File: config.mk
export PLATFORM = asap7
export DESIGN_NAME = bullet_pool
export DESIGN_NICKNAME = d
export VERILOG_FILES = /design/src/rtl/bullet_pool.sv
export SDC_FILE = /design/constraint.sdc
export NUM_CORES = 1
export LEC_CHECK = 0
export BUFFER_PORTS_ARGS = -buffer_cell BUFx2_ASAP7_75t_R
export CORE_ASPECT_RATIO = 1.1
export CORE_MARGIN = 1.5
export CORE_UTILIZATION = 40
export CORNER = TC
export CTS_CLUSTER_DIAMETER = 30
export DETAILED_ROUTE_END_ITERATION = 12
export PLACE_DENSITY = 0.68
export SLEW_MARGIN = 20
export SYNTH_ARGS = -nofsm -noshare
export SYNTH_HDL_FRONTEND = slang
export SYNTH_SLANG_ARGS = --single-unit
File: constraint.sdc
# times in ps, capacitances in fF
create_clock -name frame_clk -period 290 [get_ports frame_clk]
set_input_delay 87 -clock frame_clk [delete_from_list [all_inputs] [get_ports frame_clk]]
set_output_delay 87 -clock frame_clk [all_outputs]
set_load 2 [all_outputs]
File: src/rtl/bullet_pool.sv
// Multi-slot bullet manager: launches from the ship on the fire key, flies each
// active slot upward once per frame and retires it on hit or at the top edge.

module bullet_pool_slot #(
    parameter int         SPEED    = 8,
    parameter logic [9:0] RETIRE_Y = 10'd41
) (
    input  logic       clk_i,
    input  logic       rst_ni,
    input  logic       clear_i,
    input  logic       launch_i,
    input  logic       hit_i,
    input  logic [9:0] ship_x_i,
    input  logic [9:0] ship_y_i,
    output logic       active_o,
    output logic [9:0] x_o,
    output logic [9:0] y_o
);
    logic       active_q, active_d;
    logic [9:0] x_q, x_d, y_q, y_d;

    always_comb begin
        active_d = active_q;
        x_d      = x_q;
        y_d      = y_q;
        // Parked slots track the ship, so a launch simply latches active.
        if (clear_i || !active_q) begin
            active_d = launch_i && !clear_i;
            x_d      = ship_x_i;
            y_d      = ship_y_i;
        end else if (hit_i || (y_q < RETIRE_Y)) begin
            active_d = 1'b0;
            x_d      = ship_x_i;
            y_d      = ship_y_i;
        end else begin
            y_d = y_q - 10'(SPEED);
        end
    end

    always_ff @(posedge clk_i) begin
        if (!rst_ni) begin
            active_q <= 1'b0;
            x_q      <= '0;
            y_q      <= '0;
        end else begin
            active_q <= active_d;
            x_q      <= x_d;
            y_q      <= y_d;
        end
    end

    assign active_o = active_q;
    assign x_o      = x_q;
    assign y_o      = y_q;
endmodule

module bullet_pool #(
    parameter int         NUM_BULLETS = 4,
    parameter int         SPEED       = 8,
    parameter int         Y_MIN       = 30,
    parameter int         SIZE        = 3,
    parameter int         COOLDOWN    = 6,
    parameter int         AUTO_FIRE   = 0,
    parameter logic [7:0] KEY_CODE    = 8'h2c
) (
    input  logic                      frame_clk,
    input  logic                      Reset,
    input  logic                      game_over,
    input  logic                      start_screen,
    input  logic [9:0]                ship_X,
    input  logic [9:0]                ship_Y,
    input  logic [23:0]               space_key,
    input  logic [NUM_BULLETS-1:0]    bullet_hit,
    output logic [NUM_BULLETS-1:0]    bullet_active,
    output logic [10*NUM_BULLETS-1:0] bullet_X_out,
    output logic [10*NUM_BULLETS-1:0] bullet_Y_out,
    output logic [9:0]                bullet_size,
    output logic                      fire_pulse,
    output logic [7:0]                shots_fired
);
    localparam int         CW       = (COOLDOWN > 0) ? $clog2(COOLDOWN + 1) : 1;
    localparam logic [9:0] YMIN_L   = 10'(Y_MIN);
    localparam logic [9:0] RETIRE_Y = 10'(Y_MIN + SIZE + SPEED);

    logic                   key_prev_q;
    logic [CW-1:0]          cd_q, cd_d;
    logic                   pulse_q;
    logic [7:0]             shots_q, shots_d;
    logic                   key_down, fire_req, blocked, launch;
    logic [NUM_BULLETS-1:0] free, sel, launch_vec;

    assign key_down = (space_key[23:16] == KEY_CODE) || (space_key[15:8] == KEY_CODE) ||
                      (space_key[7:0] == KEY_CODE);
    assign fire_req = (AUTO_FIRE != 0) ? key_down : (key_down & ~key_prev_q);
    assign blocked  = game_over | start_screen;
    assign free     = ~bullet_active;
    // Isolate the lowest set bit of the free mask.
    assign sel      = free & (~free + NUM_BULLETS'(1));
    assign launch   = fire_req && (cd_q == '0) && !blocked && (ship_Y > YMIN_L) && (|free);
    assign launch_vec = launch ? sel : '0;

    always_comb begin
        cd_d    = cd_q;
        shots_d = shots_q;
        if (blocked)           cd_d = '0;
        else if (launch)       cd_d = CW'(COOLDOWN);
        else if (cd_q != '0)   cd_d = cd_q - CW'(1);
        if (launch && shots_q != 8'hFF) shots_d = shots_q + 8'd1;
    end

    always_ff @(posedge frame_clk) begin
        if (!Reset) begin
            key_prev_q <= 1'b0;
            cd_q       <= '0;
            pulse_q    <= 1'b0;
            shots_q    <= '0;
        end else begin
            key_prev_q <= key_down;
            cd_q       <= cd_d;
            pulse_q    <= launch;
            shots_q    <= shots_d;
        end
    end

    for (genvar i = 0; i < NUM_BULLETS; i++) begin : g_slot
        bullet_pool_slot #(.SPEED(SPEED), .RETIRE_Y(RETIRE_Y)) u_slot (
            .clk_i   (frame_clk),
            .rst_ni  (Reset),
            .clear_i (blocked),
            .launch_i(launch_vec[i]),
            .hit_i   (bullet_hit[i]),
            .ship_x_i(ship_X),
            .ship_y_i(ship_Y),
            .active_o(bullet_active[i]),
            .x_o     (bullet_X_out[10*i +: 10]),
            .y_o     (bullet_Y_out[10*i +: 10])
        );
    end

    assign bullet_size = 10'(SIZE);
    assign fire_pulse  = pulse_q;
    assign shots_fired = shots_q;
endmodule

==> results_dict.tcl, run 1 <==
set metrics [dict create \
    status "finished clean" \
    h-tree-depth 3 \
    io_buffers 144 \
    clk_path_buf_depth 2 \
    dp_cells 776 \
    ctsRootBufferMaster "BUFx4" \
    gr-usage-all-layers_pct 7.68 \
    fin_setup_tns_ps 0 \
    instances_no_fill 792 \
    grt_pass1_wl_mm 2.46 \
    die_w_um 15.3 \
    skew_ps 4.95 \
    drt_iter0_markers 124 \
    min_period_ps 278 \
    synth-seq-area-share_pct 42.5 \
    r2r-end "shots_fired[2]" \
    r2r_start "shots_fired[0]" \
    synthArstFlopShare_pct 0 \
    n_fill_cell 874 \
    r2r_cells 6 \
    die-area_um2 253 \
    ys_top_cells_by_count "104 x INVx1, 97 x DFFHQNx1, 58 x OA211x2" \
    whs_endpoint "shots_fired[7]" \
    syn_area_per_cell_um2 0.122 \
    hold_depth 1 \
    synth_simple_gate_area_share_pct 22.6 \
    fin_ws_ps 12.4 \
    grt.overflow.total 0 \
    criticalPathCategory "register to primary output" \
    cts_sinks 97 \
    postCtsHoldBufs 0 \
    yosys.area.top_type "DFFHQNx1" \
    route.detailed.drc 0 \
    clk_pin_slew_ps 29 \
    reg2reg_slack_ps 21 \
    cts-resized-gates 0 \
    regArea_um2 28.3 \
    finalCritPeriodShare_pct 95.7 \
    areaGrowthSynthToFinish_pct 21.7 \
    synth_seq_cells 97 \
    worstPathArrival_ps 191 \
    setup_violations 0 \
    core_area_um2 162 \
    fin_nets 741 \
    grt_pass1_vias 4865 \
    ant_nets 0 \
    vias_per_cell 6.66 \
    ir_worst_vdd_mv 3.14 \
    io_pins 155 \
    crit_path_start_kind "register" \
    rsz0062_at_grt "false" \
    start_util_pct 41.0 \
    hold_start "shots_fired[7]" \
    gp_congestion 0.563 \
    dp_slack_ps -16.6 \
    worst-endpoint-required_ps 203 \
    worst_pin_slew_ps 133 \
    clock_latency_ps 67 \
    num_vias 5271 \
    cts_tree "done" \
    synthFlopType "DFFHQNx1" \
    fmax_mhz 3600 \
    routed_wl_mm 1.62 \
    hpwl_mm 1.28 \
    row_count 49 \
    drive_gt1_share_pct 47.8 \
    hold_viol 0 \
    grt_max_degree 107 \
    yosysWarnings 1 \
    relSlewSlack_pct 58.3 \
    hold_class "register to register" \
    worstSetupEndpointType "primary output" \
    synth_comb_area_leader "simple AND/OR/NAND/NOR gates" \
    powerDensity_nw_per_um2 9470 \
    synth_top_area_share_pct 42.5 \
    power_mw 0.767 \
    maxSlewViolCount 0 \
    p_leak_nw 73.3 \
    synth_cells 546 \
    cts_setup_buffers 0 \
    antennaDiodeCount 0 \
    numCtsBuffers 9 \
    synth-xor-area-share_pct 1.93 \
    synth_area_leaders "DFFHQNx1 43%, OA211x2 10%, AO21x1 7.2%, INVx1 6.8%, OR2x2 5.8%" \
    synth_compound_area_share_pct 21.0 \
    die_h_um 16.5 \
    final_core_util_pct 49.9 \
    synth_fa_ha_area_share_pct 0 \
    synth.distinct_cells 35 \
    crit_fanout 4 \
    first_pass_iters 4 \
    wl_per_cell_um 2.05 \
    yosysMostFrequentCell "INVx1" \
    multi_input_area_um2 30.3 \
    cap_violations 0 \
    syn_area_um2 66.5 \
]
## worst max-delay path by stage
stage	startpoint	end	slack, ps	cells after the start
global route	shots_fired[0]	shots_fired[0]	2	2
finish	shots_fired[0]	shots_fired[0]	12	2
global placement	space_key[0]	g_slot[1].u_slot.active_o	-15	7
floorplan	ship_Y[9]	shots_fired[6]	-0.6	7
detailed placement	ship_Y[9]	shots_fired[2]	-17	7
CTS	shots_fired[0]	shots_fired[0]	9	2
## flip-flops by register name (all words and copies together) (netlist names)
register and flops:
cd_q 3, shots_fired 8, key_prev_q 1, g_slot.u_slot.active_o 4, fire_pulse 1, g_slot.u_slot.x_o 40
g_slot.u_slot.y_o 40
## metal layers
layer / up-vias / routed length, um / track usage [%] / share of wire, %
M1: 2065 / - / - / -
M4: 86 / 172 / 2.97 / 11
M6: 0 / 0 / 0 / 0
M7: - / 0 / 0 / 0
M2: 2781 / 619 / 16.8 / 38
M3: 339 / 744 / 15.0 / 46
M5: 0 / 87 / 2.87 / 5.4
## cell type report
| class | count | area share, % |
|---|---|---|
| Tie cell | 10 | 0.540 |
| Clock inverter | 4 | 0.522 |
| Inverter | 104 | 5.62 |
| Sequential cell | 97 | 34.9 |
| Clock buffer | 12 | 1.62 |
| Tap cell | 98 | 3.53 |
| Timing Repair Buffer | 166 | 15.8 |
| Multi-Input combinational cell | 301 | 37.4 |
## critical path, cell delays in order, from the launching register on
cell and delay [ps]:
DFFHQNx1 67, INVx1 29, BUFx2 29
## cell usage in the layout, fill, tap and decap left out, types with 2 or more instances in the layout
cell type  synthesis  final
AND2x2            18     18
AND3x1            41     41
AND3x2             5      5
AND4x1             9      9
AND4x2             2      2
AO21x1            55     55
AOI21x1            9      9
BUFx10             0      2
BUFx2             39    145
BUFx3              2     17
BUFx4              0      9
BUFx6f             0      4
DFFHQNx1          97     97
INVx1            104    104
INVx6              0      3
NAND2x1            7      7
NOR2x1            14     14
OA211x2           58     58
OA21x2             7      7
OR2x2             44     44
OR3x1              3      3
OR4x1              7      7
OR5x1              2      2
TIEHIx1            1      2
TIELOx1            1      8
XNOR2x2            8      8
## power breakdown
group          internal [mW]  total (mW)  switching (mW)
clock network         0.0891       0.230           0.141
registers              0.403       0.415          0.0114
logic                 0.0638       0.122          0.0583
## stage by stage
stage                     hold slack, ps  cell area [um^2]
after floorplan                     51.7              66.8
after global placement              52.8              79.2
after detailed placement            54.0              79.2
after CTS                           53.5              80.9
after global routing                55.5              80.9
final                               53.0              80.9
## cell families (layout without fill, tap and decap cells)
family,count (synthesis),in the layout
AND/OR/NAND/NOR,159,159
XOR/XNOR,8,8
AO/OA/AOI/OAI,134,134
buffers and inverters,146,286
flip-flops,97,97
other,2,10
Note: power is estimated with default switching activity, not from simulation.
==> inputs of run 2 (changes only) <==
--- a/config.mk
+++ b/config.mk
@@ -5,6 +5,7 @@
 export SDC_FILE = /design/constraint.sdc
 export NUM_CORES = 1
 export LEC_CHECK = 0
+export ABC_AREA = 1
 export BUFFER_PORTS_ARGS = -buffer_cell BUFx2_ASAP7_75t_R
 export CORE_ASPECT_RATIO = 1.1
 export CORE_MARGIN = 1.5
@@ -12,8 +13,10 @@
 export CORNER = TC
 export CTS_CLUSTER_DIAMETER = 30
 export DETAILED_ROUTE_END_ITERATION = 12
-export PLACE_DENSITY = 0.68
+export PLACE_DENSITY = 0.65
 export SLEW_MARGIN = 20
 export SYNTH_ARGS = -nofsm -noshare
 export SYNTH_HDL_FRONTEND = slang
+export SYNTH_HIERARCHICAL = 1
+export SYNTH_MINIMUM_KEEP_SIZE = 0
 export SYNTH_SLANG_ARGS = --single-unit
==> results_dict.tcl, run 2 <==
set metrics [dict create \
    crit_fanout 6 \
    m4_usage_pct 3.15 \
    skew_ps 5.22 \
    synth_comb_area_leader "simple AND/OR/NAND/NOR gates" \
    setup_violations 0 \
    dp_slack_ps -11.4 \
    h-tree-depth 3 \
    fmax_mhz 3560 \
    first_pass_iters 2 \
    fin_nets 949 \
    worst_pin_slew_ps 70.4 \
    gr-usage-all-layers_pct 7.31 \
    grt_pass1_wl_mm 2.97 \
    min_period_ps 281 \
    ctsRootBufferMaster "BUFx4" \
    die_h_um 18.7 \
    synth_cells 724 \
    multi_input_area_um2 49.6 \
    clock_latency_ps 67 \
    syn_area_um2 89.2 \
    p_leak_nw 87.2 \
    ir_worst_vdd_mv 2.18 \
    yosys.area.top_type "DFFHQNx1" \
    grtUsagem3_pct 13.7 \
    fin_ws_ps 8.84 \
    wl_per_cell_um 1.89 \
    relSlewSlack_pct 78.0 \
    areaGrowthSynthToFinish_pct 18.2 \
    num_vias 6058 \
    vias_per_cell 5.97 \
    drt_iter0_markers 76 \
    holdWs_ps 51.1 \
    synth.distinct_cells 29 \
    status "finished clean" \
    worstSetupEndpointType "primary output" \
    instances_no_fill 1014 \
    worstPathArrival_ps 194 \
    use_m2_pct 15.7 \
    synth_seq_cells 97 \
    postLayoutCellArea_um2 105 \
    hold_class "input pin to register" \
    row_count 57 \
    die-area_um2 322 \
    worst-endpoint-required_ps 203 \
    final_cell_mix "144 x NOR2x1, 144 x BUFx2, 118 x INVx1" \
    syn_area_per_cell_um2 0.123 \
    synth_top_area_share_pct 31.7 \
    synth_compound_area_share_pct 16.5 \
    hold_viol 0 \
    cts_tree "done" \
    grt_pass1_vias 5639 \
    ys_top_cells_by_count "144 x NOR2x1, 119 x INVx1, 97 x DFFHQNx1" \
    synth-seq-area-share_pct 31.7 \
    rsz0062_at_grt "false" \
    powerDensity_nw_per_um2 7650 \
    regArea_um2 28.4 \
    clk_path_buf_depth 2 \
    n_fill_cell 1249 \
    grt.overflow.total 0 \
    ant_nets 0 \
    synth_simple_gate_area_share_pct 35.9 \
    io_buffers 144 \
    maxSlewViolCount 0 \
    clk_pin_slew_ps 29 \
    route.detailed.drc 0 \
    drive_gt1_share_pct 36.8 \
    die_w_um 17.2 \
    grt_most_used_layer "M2" \
    placed_area_um2 103 \
    start_util_pct 40.8 \
    grt_max_degree 27 \
    dp_cells 990 \
    cap_violations 0 \
    synth_fa_ha_area_share_pct 0 \
    core_area_um2 219 \
    final_core_util_pct 48.3 \
    synth_area_leaders "DFFHQNx1 32%, NOR2x1 14%, OAI21x1 12%, NOR2x2 7.7%, INVx1 5.8%" \
    cts_sinks 97 \
    crit_path_start_kind "register" \
    criticalPathCategory "register to primary output" \
    finalCritPeriodShare_pct 97.0 \
    yosysMostFrequentCell "NOR2x1" \
    synth-xor-area-share_pct 3.24 \
    routed_wl_mm 1.92 \
    hpwl_mm 1.59 \
    numCtsBuffers 9 \
    gp_congestion 0.530 \
    antennaDiodeCount 0 \
    synthFlopType "DFFHQNx1" \
    io_pins 155 \
    yosysWarnings 36 \
    synthArstFlopShare_pct 0 \
]
## run 2: where the power goes
group          internal, mW  total [mW]  switching, mW
registers             0.404       0.418         0.0136
clock network        0.0702       0.200          0.130
logic                0.0799       0.189          0.109
total                 0.554       0.807          0.252
## run 2: per-stage QoR
| stage | TNS, ps | power, mW |
|---|---|---|
| 2_1_floorplan | -5.61 | 0.570 |
| 3_3_place_gp | -440 | 0.621 |
| 3_5_place_dp | -539 | 0.622 |
| 4_1_cts | 0 | 0.811 |
| 5_1_grt | 0 | 0.833 |
| 6_report | 0 | 0.807 |
## run 2: worst paths after layout
path / endpoint / cells after the start / from / slack (ps)
min: g_slot[3].u_slot/x_o[5] / 3 / ship_X[5] / 51
max reg2reg: shots_fired[6] / 10 / shots_fired[0] / 35
min reg2reg: shots_fired[7] / 1 / shots_fired[7] / 57
max: bullet_Y_out[14] / 2 / g_slot[1].u_slot/y_o[4] / 9
## run 2: cell type report
class | count | share of cell area [%]
multi-input cells | 447 | 47.1
flip-flops and latches | 97 | 26.9
repair buffers | 202 | 15.5
inverters | 130 | 5.72
well taps | 114 | 3.15
clock buffers | 11 | 1.05
tie cells | 10 | 0.415
clock inverters | 3 | 0.207
## run 2: repair_timing
item                       CTS  global route
setup buffers                3             7
hold endpoints to repair     0             0
setup endpoints to repair    4             9
resized for setup            2             6
hold buffers                 0             0
## run 2: kinds of logic (layout without fill, tap and decap cells)
group | Yosys count | in the layout
compound gates | 128 | 128
simple gates | 301 | 301
other cells | 2 | 10
flops | 97 | 97
xor+xnor | 18 | 18
buf+inv | 178 | 346
## run 2: layer usage
| metal | vias up | routed length (um) |
|---|---|---|
| M5 | 0 | 120 |
| M6 | 0 | 0 |
| M4 | 92 | 193 |
| M2 | 3185 | 740 |
| M3 | 274 | 865 |
| M7 | - | 0 |
| M1 | 2507 | - |
## run 2: critical path: stages, from the launching register on
cell and delay (ps):
DFFHQNx2 84, INVx1 19, BUFx2 24
